===== src/rtl/md_issue_ctrl.sv =====
// rtl/md_issue_ctrl.sv - initiator side of the multiply/divide unit Start/Busy handshake
//
// Ports:
//   clk, reset            rising-edge clock, synchronous active-low reset
//   E_md_start, E_md_op   E-stage MD request and its opcode
//   E_rs, E_rt            forwarded operands, latched into DataA/DataB on accept
//   D_md_use              D-stage instruction touches the MD unit or HI/LO
//   E_rd_hi, E_rd_lo      E-stage mfhi / mflo select for md_rdata
//   Busy, HI, LO          from the MD unit
//   Start                 one-cycle request pulse to the MD unit
//   DataA, DataB, MDctrl  operands and opcode, held from Start until the next accept
//   stall_md              freeze PC/IF-ID and bubble E while the unit is in use
//   md_rdata              HI/LO readback mux (combinational)
//   proto_err             sticky Busy handshake violation
//   timeout_err           sticky watchdog abort

module md_issue_ctrl #(
    parameter int TIMEOUT = 64,
    parameter int CNT_W   = 7
) (
    input  logic        clk,
    input  logic        reset,
    input  logic        E_md_start,
    input  logic [2:0]  E_md_op,
    input  logic [31:0] E_rs,
    input  logic [31:0] E_rt,
    input  logic        D_md_use,
    input  logic        E_rd_hi,
    input  logic        E_rd_lo,
    input  logic        Busy,
    input  logic [31:0] HI,
    input  logic [31:0] LO,
    output logic        Start,
    output logic [31:0] DataA,
    output logic [31:0] DataB,
    output logic [2:0]  MDctrl,
    output logic        stall_md,
    output logic [31:0] md_rdata,
    output logic        proto_err,
    output logic        timeout_err
);

    typedef enum logic [1:0] {
        S_IDLE   = 2'd0,
        S_MTX    = 2'd1,
        S_ISSUED = 2'd2,
        S_WAIT   = 2'd3
    } state_t;

    state_t           state;
    logic [CNT_W-1:0] cnt;

    // cnt holds the number of ISSUED/WAIT cycles already completed, so the
    // cycle in which it equals TIMEOUT-1 is the last one allowed.
    localparam logic [CNT_W-1:0] CNT_LAST = CNT_W'(TIMEOUT - 1);
    // The first WAIT cycle always follows exactly one ISSUED cycle.
    localparam logic [CNT_W-1:0] CNT_FIRST_WAIT = CNT_W'(1);

    always_ff @(posedge clk) begin
        if (!reset) begin
            state       <= S_IDLE;
            Start       <= 1'b0;
            DataA       <= '0;
            DataB       <= '0;
            MDctrl      <= '0;
            cnt         <= '0;
            proto_err   <= 1'b0;
            timeout_err <= 1'b0;
        end else begin
            // Start is only raised on the accepting edge, so it can never
            // stay high for more than the single MTX/ISSUED cycle.
            Start <= 1'b0;

            case (state)
                S_IDLE: begin
                    if (E_md_start) begin
                        DataA  <= E_rs;
                        DataB  <= E_rt;
                        MDctrl <= E_md_op;
                        Start  <= 1'b1;
                        if (E_md_op[2]) begin
                            // mthi/mtlo: the unit writes HI/LO without a Busy phase
                            state <= S_MTX;
                        end else begin
                            state <= S_ISSUED;
                            cnt   <= '0;
                        end
                    end
                end

                S_MTX: begin
                    if (Busy) begin
                        proto_err <= 1'b1;
                    end
                    state <= S_IDLE;
                end

                S_ISSUED: begin
                    cnt <= cnt + 1'b1;
                    if (cnt == CNT_LAST) begin
                        timeout_err <= 1'b1;
                        state       <= S_IDLE;
                    end else begin
                        state <= S_WAIT;
                    end
                end

                S_WAIT: begin
                    cnt <= cnt + 1'b1;
                    if (!Busy) begin
                        // Busy low on the very first WAIT cycle means the unit
                        // never acknowledged the Start pulse.
                        if (cnt == CNT_FIRST_WAIT) begin
                            proto_err <= 1'b1;
                        end
                        state <= S_IDLE;
                    end else if (cnt == CNT_LAST) begin
                        timeout_err <= 1'b1;
                        state       <= S_IDLE;
                    end
                end

                default: state <= S_IDLE;
            endcase

            // A request arriving while an operation is in flight means the
            // upstream stall failed; the request is dropped.
            if (E_md_start && (state != S_IDLE)) begin
                proto_err <= 1'b1;
            end
        end
    end

    // Combinational so an MD-dependent instruction directly behind an MD op
    // in E is held in D on the same cycle the op is presented.
    assign stall_md = D_md_use & ((state != S_IDLE) | E_md_start);

    always_comb begin
        md_rdata = '0;
        if (E_rd_hi) begin
            md_rdata = HI;
        end else if (E_rd_lo) begin
            md_rdata = LO;
        end
    end

endmodule

===== config.mk =====
export PLATFORM = ihp-sg13g2
export DESIGN_NAME = md_issue_ctrl
export DESIGN_NICKNAME = d
export VERILOG_FILES = /design/src/rtl/md_issue_ctrl.sv
export SDC_FILE = /design/constraint.sdc
export NUM_CORES = 1
export LEC_CHECK = 0
export BUFFER_PORTS_ARGS = -buffer_cell sg13g2_buf_2
export CELL_PAD_IN_SITES_DETAIL_PLACEMENT = 0
export CELL_PAD_IN_SITES_GLOBAL_PLACEMENT = 1
export CORE_MARGIN = 18
export CORE_UTILIZATION = 38
export DETAILED_ROUTE_END_ITERATION = 10
export HOLD_SLACK_MARGIN = 0.02
export PLACE_DENSITY = 0.94
export SYNTH_ARGS = -nofsm -noshare
export SYNTH_HDL_FRONTEND = slang
export SYNTH_SLANG_ARGS = --single-unit

===== constraint.sdc =====
create_clock -name clk -period 2.5 [get_ports clk]
set_input_delay 0.25 -clock clk [delete_from_list [all_inputs] [get_ports clk]]
set_output_delay 0.25 -clock clk [all_outputs]
set_load 0.05 [all_outputs]

Yosys cells after proc, flatten, opt, wreduce, memory -nomap -nowiden
Index checks and enable logic that the tools add are counted.
Operators by class
  add/subtract/negate cells: 1
  equal/unequal tests: 12
  multiplexer cells: 20
  bitwise operators: 2
  reductions and logical operators: 13
Operators by type and width (count)
  2-to-1 mux 32 bit: 2
  2-to-1 mux 7 bit: 2
  one-hot mux 7 bit (2 select lines): 1
  inequality test 3 bit (second input constant): 4
  2-to-1 mux 2 bit: 5
  one-hot mux 2 bit (4 select lines): 1
  AND reduction 2 bit: 4
  adder 7 x 1 -> 7 bit (second input constant): 1
  equality test 7 x 1 -> 1 bit (second input constant): 1
  equality test 7 x 6 -> 1 bit (second input constant): 1
  2-to-1 mux 1 bit: 7
  inequality test 2 bit (second input constant): 3
  nonzero test 2 bit: 3
  equality test 2 bit (second input constant): 2
  one-hot mux 1 bit (2 select lines): 2
  AND reduction 4 bit: 1
  AND reduction 3 bit: 1
  nonzero test 3 bit: 1
  equality test 2 x 1 -> 1 bit (second input constant): 1
  logical NOT 2 bit: 1
  OR reduction 2 bit: 1
  bitwise AND 1 bit: 1
  logical AND 1 bit: 1
  bitwise OR 1 bit: 1
Word-level totals
  bits in registers: 79
  output and inout port bits: 103

Depth between registers and ports, before layout
Gate-level depths: netlist of run 1.
  word-level depth: 5
  gate-level depth with buffers: 7
  gate-level depth less buffers: 4

Worst setup path before layout of run 1
Ideal clock, no wire load.
  kind: input to output
  start: in E_rd_hi
  end: out md_rdata[0]
  arrival: 0.902 ns
  required time: 2.250 ns
  slack: 1.348 ns
  cell stages on the path: 5
  path through: buf_1 > nor2b_1 > buf_1 > a22oi_1 > inv_1
On the way
  cells in the longest elaborated chain, start to end: 1
Ends and longest elaborated chain
  from (decl): RTL line 28  | input logic E_rd_hi,
  2-to-1 mux 32 bit: RTL line 140  | if (E_rd_hi) begin
  to (decl): RTL line 38  | output logic [31:0] md_rdata,
Every way passes these cells.

Worst setup path after layout of run 1
  start: in E_rd_hi
  end: out md_rdata[12]
The elaborated chain is that of the path after synthesis.

==> impl_summary.md, run 1 <==
Run status
The flow ran to the end, but the final reports show violations. The checks that failed: fanout limit.

Timing
Summed over all failing endpoints, the final setup total negative slack is 0 ns. Dividing the final minimum period by the clock period gives 62.62%. The max-fanout violation count is 1. The maximum frequency from static timing analysis is 638.8 MHz. The number of slew-limit violations in the final report is 0. The hold violation count in the final report came to 0.

The post-layout minimum cycle time is 1.566 ns. The worst setup slack after layout is 0.9345 ns. The transition time of the tightest slew-check pin is 0.3061 ns. The worst setup skew after layout is 0.002277 ns. The number of endpoints failing setup at the final stage is 0. The relative slew slack is 87.79%. Setup repair after global routing left no endpoint under its margin.

Setup path
The endpoint class of the critical path is an output port. The worst setup path is launched from a primary input. The setup path with the least slack is of type in -> out.

The maximum fanout along the worst path is 8. The arrival time of data at the critical path endpoint is 1.32 ns. At the worst endpoint, the required time is 2.25 ns.

Floorplan
The flow inserted 0 tap cells. Row generation in the floorplan step produced 35 rows. The initial utilization of the core area, before any placement, comes to 39.31%. The die is 172.6 µm tall. The core box area is 0.01804 mm². The die outline area is 0.02978 mm². In this run the count of I/O pins placed on the die edge is 241.

The x dimension of the die is 172.6 µm.

Synthesis
For this run, the register share of the synthesized area comes to 54.60%. The synthesized design contains 79 register bits. The mean instance size in the synthesized netlist is 19.64 µm².

The area of the mapped netlist is 0.007089 mm². In the synthesized netlist, the number of instances is 361. For this run, the number of Yosys warnings is 1. The number of different library cells used by synthesis comes to 26.

After synthesis, the cell types taking the most area are sg13g2_dfrbpq_1, sg13g2_mux2_1, sg13g2_and2_1, sg13g2_a22oi_1, sg13g2_inv_1. After synthesis, the largest area contributor takes up 54.60% of total cell area. The largest total area in the synthesized netlist belongs to sg13g2_dfrbpq_1.

Clocking
The quantity of hold-fixing buffers added after cts is 0. After clock tree synthesis, the setup repair step added 0 buffers. Post-CTS repair changed the size of 0 cells. The clock network latency to the later pin of the worst-skew pair is 0.33 ns. The H-tree was split into 4 levels. The clock-pin slew of the registers on the worst-case setup and hold paths is 0.04 ns. The clock tree from TritonCTS is done.

The number of clock buffers added by TritonCTS is 17. In this run the clock root is driven by a sg13g2_buf_4. The buffer depth of the longest clock path is 2. The clock sink count is 79.

Cells and area
The area growth from synthesis to layout is 43.00%. The count of fill cells added during filler insertion is 1007. The final design area excluding fillers is 0.01014 mm². The ratio of cells with drive above 1 in the final layout is 36.45%.

The count of antenna diodes in the layout is 0. The footprint of the multi-input gates is 0.002687 mm². The sequential cells in the finished layout cover a total of 0.003870 mm².

The number of nets at the end of the flow is 844.

Power and ir drop
The worst IR drop on VDD is 0.006015 V. The standby leakage power is 557.4 nW. The cell area power density is 319.3 mW/mm².

Hold path
The type of the most critical hold path is in -> reg.

Flow run
The tool flagged a number of max-cap violations equal to 0.

Placement
The HPWL reported at the end of detailed placement is 15.42 mm. The area after detailed placement is 0.009740 mm². The congestion estimate from routability-driven global placement came to 0.5722.

Before CTS, the worst setup slack after placement is 0.9732 ns. The count of input and output buffers is 240.

Routing
Once detail routing completed, the nets flagged for antenna violations numbered 0. Across all layers, the routed design uses 3495 vias. The number of detailed-routing iterations run before antenna repair is 4. The average via count per standard cell is 4.957. The final routed wirelength across all metal layers is 17.99 mm. For this run, design rule violations remaining after detail routing come to 0. The average wire per standard cell is 25.51 µm. The initial detailed-routing violation count is 142.

Global routing
The maximum number of pins on one net before global-route repair is 17. The via count of the first global-routing pass was 3811. The wire length of the first global-routing pass is 26.37 mm. The overall fraction of global-route tracks in use is 8.007%.

The number of antenna violations at the first check in global routing was 0. Global routing finished with a remaining overflow of 0.
worst max-delay path, stage by stage:
cell	delay [ns]
sg13g2_buf_2	0.08
sg13g2_nor2b_1	0.18
sg13g2_buf_1	0.17
sg13g2_buf_1	0.15
sg13g2_buf_1	0.19
sg13g2_a22oi_1	0.10
sg13g2_inv_1	0.05
sg13g2_buf_2	0.15
cells in the final DEF (no fill, tap or decap), types with 3 or more instances in the layout:
cell	netlist	routed
sg13g2_o21ai_1	7	7
sg13g2_mux2_1	67	67
sg13g2_buf_8	0	16
sg13g2_and2_1	69	69
sg13g2_tiehi	1	79
sg13g2_buf_2	0	240
sg13g2_nor2_1	6	6
sg13g2_inv_1	38	39
sg13g2_a21oi_1	7	7
sg13g2_nand2b_1	3	3
sg13g2_nand2_1	7	7
sg13g2_nor2b_1	4	4
sg13g2_buf_1	15	31
sg13g2_dfrbpq_1	79	79
sg13g2_a22oi_1	33	33
area by class of cell:
cell class / count / area share, %
flip-flops and latches: 79 / 38.18
inverters: 38 / 2.040
multi-input cells: 220 / 26.51
clock buffers: 17 / 3.866
clock inverters: 1 / 0.05370
repair buffers: 271 / 23.70
tie cells: 79 / 5.656
cell families (layout without fill, tap and decap cells):
| logic type | after synthesis | count (layout) | share of synthesized area, % |
|---|---|---|---|
| xor gates and xnor gates | 1 | 1 | 0.2048 |
| and+or+nand+nor | 102 | 102 | 13.13 |
| other | 1 | 79 | 0.1024 |
| DFF | 79 | 79 | 54.60 |
| AOI/OAI and AO/OA | 50 | 50 | 7.406 |
| muxes | 67 | 67 | 17.15 |
| buffers and inverters | 61 | 327 | 7.398 |
power breakdown:
part           internal [W]  switching (W)
logic              0.000247       0.000346
registers           0.00181      0.0000289
clock network      0.000483       0.000321
sequential cells by signal, summed over array words and instances, names as in the netlist:
| signal | count |
|---|---|
| cnt | 7 |
| DataB | 32 |
| timeout_err | 1 |
| state | 2 |
| MDctrl | 3 |
| DataA | 32 |
| Start | 1 |
| proto_err | 1 |
cell usage after synthesis:
cell type,count
sg13g2_dfrbpq_1,79
sg13g2_and2_1,69
sg13g2_mux2_1,67
sg13g2_inv_1,38
sg13g2_a22oi_1,33
sg13g2_buf_1,15
sg13g2_a21oi_1,7
sg13g2_nand2_1,7
sg13g2_o21ai_1,7
sg13g2_nor2_1,6
sg13g2_buf_4,5
sg13g2_nor2b_1,4
sg13g2_buf_16,3
sg13g2_nand2b_1,3
sg13g2_a21o_1,2
sg13g2_nand3b_1,2
sg13g2_nor3_1,2
sg13g2_nor4_1,2
sg13g2_or2_1,2
sg13g2_or3_1,2
sg13g2_a221oi_1,1
sg13g2_and3_1,1
sg13g2_nand4_1,1
sg13g2_or4_1,1
sg13g2_tiehi,1
sg13g2_xnor2_1,1
final timing paths:
kind | start | endpoint | slack (ns) | cells after the start
max | E_rd_hi | md_rdata[12] | 0.93 | 8
min | reset | DataA[8]$_SDFFE_PN0P_ | 0.15 | 2
max reg2reg | state[1]$_SDFFE_PN0P_ | DataB[30]$_SDFFE_PN0P_ | 1.09 | 6
min reg2reg | timeout_err$_SDFFE_PN0P_ | timeout_err$_SDFFE_PN0P_ | 0.30 | 2
routing by layer:
metal / GRT usage, % / vias up / wire length (µm)
Metal5: 0 / - / 0
Metal4: 0 / 0 / 124
Metal3: 12.49 / 31 / 7744
Metal2: 20.39 / 1585 / 10120
Metal1: - / 1879 / -
through the flow:
stage	instances	util (%)	total power, W	hold slack [ns]
after floorplan	439	-	0.002267	0.2751
final	705	56.21	0.003237	0.1494
after global routing	705	56.21	0.003360	0.1268
after global placement	687	54.00	0.002440	0.2823
after detailed placement	687	54.00	0.002451	0.2923
after CTS	705	56.21	0.003269	0.1334
No activity file was read; power rests on OpenSTA's default activity.
==> run 2, diff against run 1 <==
CORE_UTILIZATION = 32   (was 38)
PLACE_DENSITY = 0.85   (was 0.94)
clock period = 1.4 ns   (was 2.5 ns; I/O delays follow)
==> impl_summary.md, run 2 (same netlist as run 1, synthesis figures left out) <==
Run status
The flow ran to the end, but the final reports show violations. The checks that failed: fanout limit.

Clocking
CTS placed an instance of sg13g2_buf_8 at the clock tree root. Once the clock tree was built, the resizer swapped 0 gates to a different size. The clock-pin slew of the registers on the worst-case setup and hold paths is 0.03 ns.

The later pin in the worst-skew pair is clocked with a latency of 0.29 ns. In this run, post-CTS hold repair placed 0 buffers. The clock tree from TritonCTS is done. The buffer depth of the longest clock path is 2. The number of H-tree levels is 4.

TritonCTS created 17 clock buffers. After clock tree synthesis, the setup repair step added 0 buffers. The clock sink count is 79.

Setup path
The critical path goes through or2_1 > or2_1 > buf_2 > buf_1 > mux2_1 > and2_1. Among the stages of the critical path, the cell type that occurs most often is sg13g2_or2_1. The data required time at the worst endpoint is 1.58 ns. The start point of the critical path is state[1]$_SDFFE_PN0P_. The worst setup path is launched from a flop. The startpoint identified for the worst register-to-register timing path is state[1]$_SDFFE_PN0P_. The arrival time of data at the critical path endpoint is 1.40 ns. The maximum fanout along the worst path is 8. The slowest stage of the critical path is the sg13g2_dfrbpq_1 cell. The kind of critical path is reg -> reg. The largest single stage delay on the critical path is 0.23 ns.

The worst setup path is captured at a flop.

Floorplan
The die covers 0.03416 mm². The number of placement rows is 39. The floorplan step set the die height to 184.8 µm.

In this run the horizontal extent of the chip is 184.8 µm. Pin placement for this block handled 241 I/O pins. The initial core utilization is 32.42%.

The flow inserted 0 tap cells. The core box area is 0.02187 mm².

Timing
Setup repair after global routing left no endpoint under its margin. The number of slew-limit violations in the final report was 0. Derived from the worst setup path, the maximum achievable clock frequency is 814.1 MHz.

The transition time of the tightest slew-check pin is 0.2281 ns. The worst setup slack after layout is 0.1717 ns. Setup violations remaining at the end of the flow were counted as 0. The max-fanout violation count is 1. In the finished design, the share of the clock period the worst path needs comes to 87.74%. The worst path in the final design needs a cycle of 1.228 ns, including I/O delays and setup. The relative slew slack is 90.90%. The hold violation count in the final report is 0.

Between clock sinks in the finished design, the worst skew comes to 0.005907 ns. The setup TNS after final layout is 0 ns.

Cells and area
The largest registers in the layout are DataA (32), DataB (32), cnt (7). 0 antenna diodes ended up in the layout. The ratio of cells with drive above 1 in the final layout is 36.75%. The final non-filler cell total is 713.

After filler insertion, the fill cell instance count of the layout stands at 1250. The library cells used most frequently in the layout, excluding fill and tap cells, are sg13g2_buf_2, sg13g2_dfrbpq_1, sg13g2_tiehi, sg13g2_and2_1, sg13g2_mux2_1. The commonest non-fill, non-tap cell in the layout is sg13g2_buf_2. For this run, the post-layout net count is 852. Once layout is done, the placed cells without fillers occupy 0.01058 mm².

The area growth from synthesis to layout is 49.19%.

Global routing
Global routing used 7.464% of the available tracks. The first global-routing pass estimated 28.22 mm of wire. The number of antenna violations at the first check in global routing is 0. Global routing finished with a remaining overflow of 0. The via count of the first global-routing pass is 3797. The maximum number of pins on one net before global-route repair is 17.

Placement
The cell count after placement is 695. Timing analysis after detailed placement gives a worst setup slack of 0.1624 ns. Summing all placed instances gives a cell area of 0.009821 mm². Detailed placement ended at an HPWL of 16.26 mm.

The global placer's final weighted congestion is 0.6492. During placement, the flow inserted port buffers numbering 240.

Routing
The pre-antenna-repair detailed-routing pass consisted of 4 iterations. The final route contains 3602 vias. The remaining routing DRC violations is 0.

The final antenna-violating net count is 0. For this block, the routed nets add up to 19.23 mm of wire. The initial detailed-routing violation count is 185.

The average via count per standard cell is 5.052. The average wire per standard cell is 26.97 µm.

Flow run
Across the run, the number of max-cap violations was 0.

Power and ir drop
The cell area power density is 642.5 mW/mm². The standby leakage power is 785.0 nW. After layout, the design draws a total of 0.006795 W.

The worst-case IR drop observed on VDD is 0.006123 V.

Hold path
The worst hold path begins at reset. The type of the most critical hold path is in -> reg.
## run 2: cell count changes in the layout (fill, tap and decap cells not counted), sizes merged
cell	previous run	this run
buf	288	296
## run 2: metrics by stage
stage	hold WS, ns	utilization, %
floorplan	0.2751	-
global placement	0.2855	44.92
detailed placement	0.2898	44.92
CTS	0.05561	48.37
global route	0.07099	48.37
finish	0.06851	48.37
## run 2: cell type report
cell class	count	area [µm²]	share of cell area (%)
Sequential cell	79	3870	36.59
Multi-Input combinational cell	220	2687	25.41
Timing Repair Buffer	279	2484	23.49
Clock buffer	17	749.3	7.085
Tie cell	79	573.4	5.421
Inverter	38	206.8	1.956
Clock inverter	1	5.443	0.05147
## run 2: worst paths after layout
check                             endpoint  slack [ns]  depth (start not counted)
hold reg to reg   timeout_err$_SDFFE_PN0P_        0.29                          2
setup / recovery    DataB[29]$_SDFFE_PN0P_        0.17                          6
hold / removal       state[0]$_SDFFE_PN0P_        0.07                          2
setup reg to reg    DataB[29]$_SDFFE_PN0P_        0.17                          6
## run 2: layer usage
| metal | wire length, µm | GRT usage, % | vias up |
|---|---|---|---|
| Metal1 | - | - | 1903 |
| Metal4 | 436 | 0.1981 | 0 |
| Metal5 | 0 | 0 | - |
| Metal2 | 10340 | 18.63 | 1615 |
| Metal3 | 8457 | 11.79 | 84 |
## run 2: worst max-delay path: cells and delay by family (launching register included)
kind | cells | cell delay [ns]
mux | 1 | 0.21
simple gates | 3 | 0.31
buf+inv | 2 | 0.36
flops | 1 | 0.23
## run 2: report_power, final
part / internal (W) / total, W / switching (W)
clock network: 0.00171 / 0.00243 / 0.000718
logic: 0.000453 / 0.00108 / 0.000627
registers: 0.00324 / 0.00329 / 0.0000510
total: 0.00540 / 0.00679 / 0.00140
